### config.mk
export PLATFORM = asap7
export DESIGN_NAME = seq_divider_32
export DESIGN_NICKNAME = d
export VERILOG_FILES = /design/src/rtl/seq_divider_32.sv
export SDC_FILE = /design/constraint.sdc
export NUM_CORES = 1
export LEC_CHECK = 0
export BUFFER_PORTS_ARGS = -buffer_cell BUFx2_ASAP7_75t_R
export CAP_MARGIN = 20
export CORE_ASPECT_RATIO = 0.6
export CORE_UTILIZATION = 38
export CORNER = BC
export DETAILED_ROUTE_END_ITERATION = 8
export GPL_TIMING_DRIVEN = 0
export PLACE_DENSITY = 0.61
export REMOVE_ABC_BUFFERS = 1
export SETUP_SLACK_MARGIN = 20.0
export SLEW_MARGIN = 15
export SYNTH_ARGS = -nofsm -noshare
export SYNTH_HDL_FRONTEND = slang
export SYNTH_SLANG_ARGS = --single-unit
### constraint.sdc
# times in ps, capacitances in fF
create_clock -name clk -period 340 [get_ports clk]
set_input_delay 34 -clock clk [delete_from_list [all_inputs] [get_ports clk]]
set_output_delay 34 -clock clk [all_outputs]
set_load 2 [all_outputs]
### src/rtl/seq_divider_32.sv
// Restoring divider, one quotient bit per cycle MSB first; `SEQ_DIVIDER_SIGNED_EN selects two's-complement operands.
// Latency: done pulses WIDTH+1 cycles after the accepting edge, or 1 cycle after when the divisor is zero.
// Backpressure: start is sampled only in IDLE and ignored while busy; results hold until the next done.
module seq_divider_32 #(
  parameter int WIDTH = 32
) (
  input  logic             clk,
  input  logic             rst_n,
  input  logic             start,
  input  logic [WIDTH-1:0] dividend,
  input  logic [WIDTH-1:0] divisor,
  output logic             busy,
  output logic             done,
  output logic [WIDTH-1:0] quotient,
  output logic [WIDTH-1:0] remainder,
  output logic             div_by_zero
);

  localparam int CW = (WIDTH > 1) ? $clog2(WIDTH) : 1;
  localparam logic [CW-1:0] LAST = CW'(WIDTH - 1);

  typedef enum logic [1:0] {
    IDLE = 2'd0,
    CALC = 2'd1,
    DONE = 2'd2
  } state_t;

  state_t           state, state_nxt;
  logic             accept;
  logic             div_zero;

  logic [WIDTH-1:0] dvd_q;
  logic [WIDTH-1:0] dvs_q;
  logic [WIDTH-1:0] rem_q;
  logic [WIDTH-1:0] quo_q;
  logic [CW-1:0]    cnt_q;
  logic             dz_q;

  logic [WIDTH-1:0] op_a;
  logic [WIDTH-1:0] op_b;
  logic [WIDTH-1:0] res_q;
  logic [WIDTH-1:0] res_r;

  logic [WIDTH:0]   shifted;
  logic [WIDTH:0]   diff;
  logic             q_bit;

  assign div_zero = (divisor == '0);

`ifdef SEQ_DIVIDER_SIGNED_EN
  logic negq_q;
  logic negr_q;

  // A zero divisor keeps the raw dividend so it can be returned as the remainder.
  assign op_a  = (dividend[WIDTH-1] && !div_zero) ? -dividend : dividend;
  assign op_b  = divisor[WIDTH-1] ? -divisor : divisor;
  assign res_q = negq_q ? -quo_q : quo_q;
  assign res_r = negr_q ? -rem_q : rem_q;

  always_ff @(posedge clk or negedge rst_n) begin
    if (!rst_n) begin
      negq_q <= 1'b0;
      negr_q <= 1'b0;
    end else if (accept) begin
      negq_q <= dividend[WIDTH-1] ^ divisor[WIDTH-1];
      negr_q <= dividend[WIDTH-1];
    end
  end
`else
  assign op_a  = dividend;
  assign op_b  = divisor;
  assign res_q = quo_q;
  assign res_r = rem_q;
`endif

  always_comb begin
    state_nxt = state;
    busy      = 1'b0;
    accept    = 1'b0;
    case (state)
      IDLE: begin
        if (start) begin
          accept    = 1'b1;
          state_nxt = div_zero ? DONE : CALC;
        end
      end
      CALC: begin
        busy = 1'b1;
        if (cnt_q == LAST) state_nxt = DONE;
      end
      DONE: begin
        busy      = 1'b1;
        state_nxt = IDLE;
      end
      default: state_nxt = IDLE;
    endcase
  end

  always_ff @(posedge clk or negedge rst_n) begin
    if (!rst_n) state <= IDLE;
    else        state <= state_nxt;
  end

  // Trial subtraction at WIDTH+1 bits; the top bit of diff is the borrow.
  assign shifted = {rem_q, dvd_q[WIDTH-1]};
  assign diff    = shifted - {1'b0, dvs_q};
  assign q_bit   = ~diff[WIDTH];

  always_ff @(posedge clk or negedge rst_n) begin
    if (!rst_n) begin
      dvd_q <= '0;
      dvs_q <= '0;
      rem_q <= '0;
      quo_q <= '0;
      cnt_q <= '0;
      dz_q  <= 1'b0;
    end else if (accept) begin
      dvd_q <= op_a;
      dvs_q <= op_b;
      rem_q <= '0;
      quo_q <= '0;
      cnt_q <= '0;
      dz_q  <= div_zero;
    end else if (state == CALC) begin
      rem_q <= q_bit ? diff[WIDTH-1:0] : shifted[WIDTH-1:0];
      quo_q <= {quo_q[WIDTH-2:0], q_bit};
      dvd_q <= {dvd_q[WIDTH-2:0], 1'b0};
      cnt_q <= cnt_q + CW'(1);
    end
  end

  always_ff @(posedge clk or negedge rst_n) begin
    if (!rst_n) begin
      done        <= 1'b0;
      quotient    <= '0;
      remainder   <= '0;
      div_by_zero <= 1'b0;
    end else begin
      done <= (state == DONE);
      if (state == DONE) begin
        quotient    <= dz_q ? '1 : res_q;
        remainder   <= dz_q ? dvd_q : res_r;
        div_by_zero <= dz_q;
      end
    end
  end

endmodule

==> results.yml <==
floorplanning:
  die-area_um2: 536.5
  initial_core_util_pct: 38.38
  die_w_um: 29.24
  coreArea_um2: 440.9
  die_h_um: 18.35
  ios: 134
  rows: 60
route:
  drt-m2-wl_mm: 1.775
  wirelength_mm: 4.096
  drt-wirelength-per-cell_um: 2.372
  drtAntennaViolNets: 0
  remaining_drc_errors: 0
  wl_m4_um: 392
  drt_iter0_markers: 456
  vias: 12871
  m3_wirelength_mm: 1.821
  dr.pass1.iters: 4
  vias_per_cell: 7.453
sta:
  rsz0062_at_grt: "true"
  hold_violations: 0
  max_freq_mhz: 3151
  period_needed_ps: 317.4
  min_period_over_period_pct: 93.35
  worstMarginPinSlew_ps: 161.5
  finalMaxSlewViolations: 0
  whs_ps: 1.871
  setup_viol: 0
  slew-limit-headroom_pct: 49.53
  final.setup.tns_ps: 0
  clock_skew_ps: 7.304
setup_path:
  worst_r2r_endpoint: "rem_q[26]"
  critPathMaxFanout: 2
  worst-setup-path-type: "reg2reg"
  reg2reg_from: "dvs_q[0]"
  cp.arrival_ps: 364
  r2r_slack_ps: 23
  endpoint_kind: "flop"
  r2r.worst_path.cells: 13
  cp.required_ps: 386
  start_kind: "flop"
clock_tree:
  cts_sinks: 202
  clock_latency_ps: 63
  cts_tree: "built"
  cts-root-buf: "BUFx8"
  clock_path_buffers: 3
  h-tree-depth: 1
  cts_buffers: 12
  clk_pin_slew_ps: 15
logic_synthesis:
  yosys-top-cells-count: "DFFASRHQNx1, INVx1, AO21x1"
  ys_seq_elements: 202
  yosys.area.top_type_share_pct: 45.25
  synthTopCellsByArea: "DFFASRHQNx1, AO21x1, OAI22x1"
  yosys.area.top_type: "DFFASRHQNx1"
  synthDistinctLibCells: 39
  ys_async_sr_fraction_pct: 100.0
  ys_seq_area_share_pct: 45.25
  synth.most_common_cell: "DFFASRHQNx1"
  synth.cell_area_um2: 169.2
  syn_area_per_cell_um2: 0.1502
  yosysWarningCount: 1
  syn_inst: 1127
  synthFlopType: "DFFASRHQNx1"
power_and_ir_drop:
  p_sw_share_pct: 41.23
  pwr-share-clk_pct: 10.9
  p_leak_uw: 0.1084
  intPower_uw: 3690
  vdd_drop_max_uv: 10950
  seqPwrFrac_pct: 28.0
  p_sw_uw: 2589
  p_comb_share_pct: 61.1
  total_power_uw: 6278
  power_density_nw_per_um2: 30050
place:
  port-buffer-count: 133
  gp_congestion: 0.5577
  dpl.hpwl_mm: 2.837
grt:
  grt_pass1_vias: 11496
  grt_pass1_wl_mm: 6.216
  grt-ovfl-total: 0
  grt_max_degree: 74
  grt_usage_pct: 8.868
worst_hold_path:
  holdPathEnd: "dvd_q[29]"
  worstHoldStart: "dividend[29]"
  hold_depth: 4
  hold_path.class: "in2reg"
status:
  status: "finished clean"
finish:
  area_growth_pct: 23.48
  nets: 1638
  drive_gt1_share_pct: 34.45
  final_util_pct: 47.39
  antennaDiodeCount: 0
run:
  maxCapViolCount: 0
==> routing by layer <==
metal | vias to the layer above | part of all wire, % | track usage [%]
M1 | 4628 | - | -
M2 | 7382 | 43 | 24.14
M3 | 745 | 44 | 16.29
M4 | 116 | 9.6 | 1.833
M5 | 0 | 2.6 | 1.395
M6 | 0 | 0 | 0
M7 | - | 0 | 0
==> cell families (layout without fill, tap and decap cells) <==
family | Yosys count | in the layout | synth area share (%)
flip-flops | 202 | 202 | 45.25
AO/OA/AOI/OAI | 391 | 394 | 26.76
XOR/XNOR | 60 | 60 | 5.747
AND/OR/NAND/NOR | 244 | 245 | 13.92
other | 1 | 202 | 0.02585
buffers and inverters | 216 | 460 | 7.246
adder cells (fa/ha/maj) | 13 | 13 | 1.051
==> critical path, cell delays in order (launching register included) <==
cell,delay (ps)
DFFASRHQNx1,46
INVx2,10
AND2x4,15
FAx1,17
MAJx2,26
OA211x2,24
AO21x2,21
BUFx6f,13
AO32x1,25
AO21x2,23
AO221x1,23
XOR2x2,27
AO21x1,14
AO32x1,17
==> area by class of cell <==
| type | instances | area (um2) |
|---|---|---|
| fillers | 2258 | 231.9 |
| multi-input cells | 712 | 81.23 |
| tie cells | 202 | 8.835 |
| clock inverters | 1 | 0.07290 |
| repair buffers | 297 | 27.00 |
| clock buffers | 19 | 4.491 |
| flip-flops and latches | 202 | 76.57 |
| well taps | 151 | 4.403 |
| inverters | 143 | 6.357 |
==> what timing repair did <==
action	in CTS	in global routing
setup buffers	19	8
resized for setup	7	8
cloned	3	1
hold buffers	106	4
setup endpoints to repair	87	55
pin swaps	11	8
hold endpoints to repair	121	3
==> sequential cells by signal, summed over array words and instances, names as in the netlist <==
name / flops
dvd_q: 32
dvs_q: 32
quo_q: 32
quotient: 32
rem_q: 32
remainder: 32
cnt_q: 5
state: 2
div_by_zero: 1
done: 1
dz_q: 1
==> power by group through the flow <==
stage / sequential, uW / clock (uW) / combinational (uW)
2_1_floorplan: 1850 / 0 / 2860
3_3_place_gp: 1930 / 0 / 3380
3_5_place_dp: 1810 / 0 / 3570
4_1_cts: 1770 / 692 / 3780
5_1_grt: 1780 / 715 / 4000
6_report: 1760 / 681 / 3840
==> layout by cell type, fill, tap and decap left out, drive strengths merged <==
cell | netlist | final
AO21 | 128 | 128
MAJ | 12 | 12
OR5 | 4 | 4
OA21 | 16 | 16
NOR3 | 4 | 4
AO32 | 33 | 33
OR2 | 14 | 14
OA211 | 50 | 50
OAI22 | 62 | 62
AO22 | 9 | 9
AO221 | 15 | 18
XOR2 | 20 | 20
NOR2 | 30 | 30
AOI21 | 34 | 34
BUF | 73 | 316
NAND3 | 23 | 23
AOI22 | 32 | 32
OA31 | 2 | 2
XNOR2 | 40 | 40
AND4 | 1 | 1
OA222 | 1 | 1
OR4 | 8 | 8
OA22 | 1 | 1
NAND2 | 45 | 46
AND3 | 53 | 53
INV | 143 | 144
TIEHI | 1 | 202
OAI21 | 8 | 8
DFFASRHQN | 202 | 202
FA | 1 | 1
OR3 | 5 | 5
AND2 | 57 | 57
==> stage by stage <==
| stage | cells | setup WS (ps) | cell area (um2) |
|---|---|---|---|
| global placement | 1539 | -617.7 | 186.2 |
| floorplan | 1255 | -338.0 | 172.1 |
| finish | 1727 | 22.62 | 209.0 |
| global route | 1727 | 15.10 | 209.0 |
| CTS | 1714 | 18.35 | 207.7 |
| detailed placement | 1566 | -91.04 | 193.0 |
==> how the worst max path moves through the flow <==
stage                        end  slack (ps)      from
global route           rem_q[26]          15  dvs_q[0]
finish                 rem_q[26]          23  dvs_q[0]
global placement    remainder[1]        -618  state[0]
detailed placement      rem_q[6]         -91  dvs_q[0]
floorplan           remainder[0]        -338  state[0]
CTS                    rem_q[26]          18  dvs_q[0]
No activity file was read; power rests on OpenSTA's default activity.
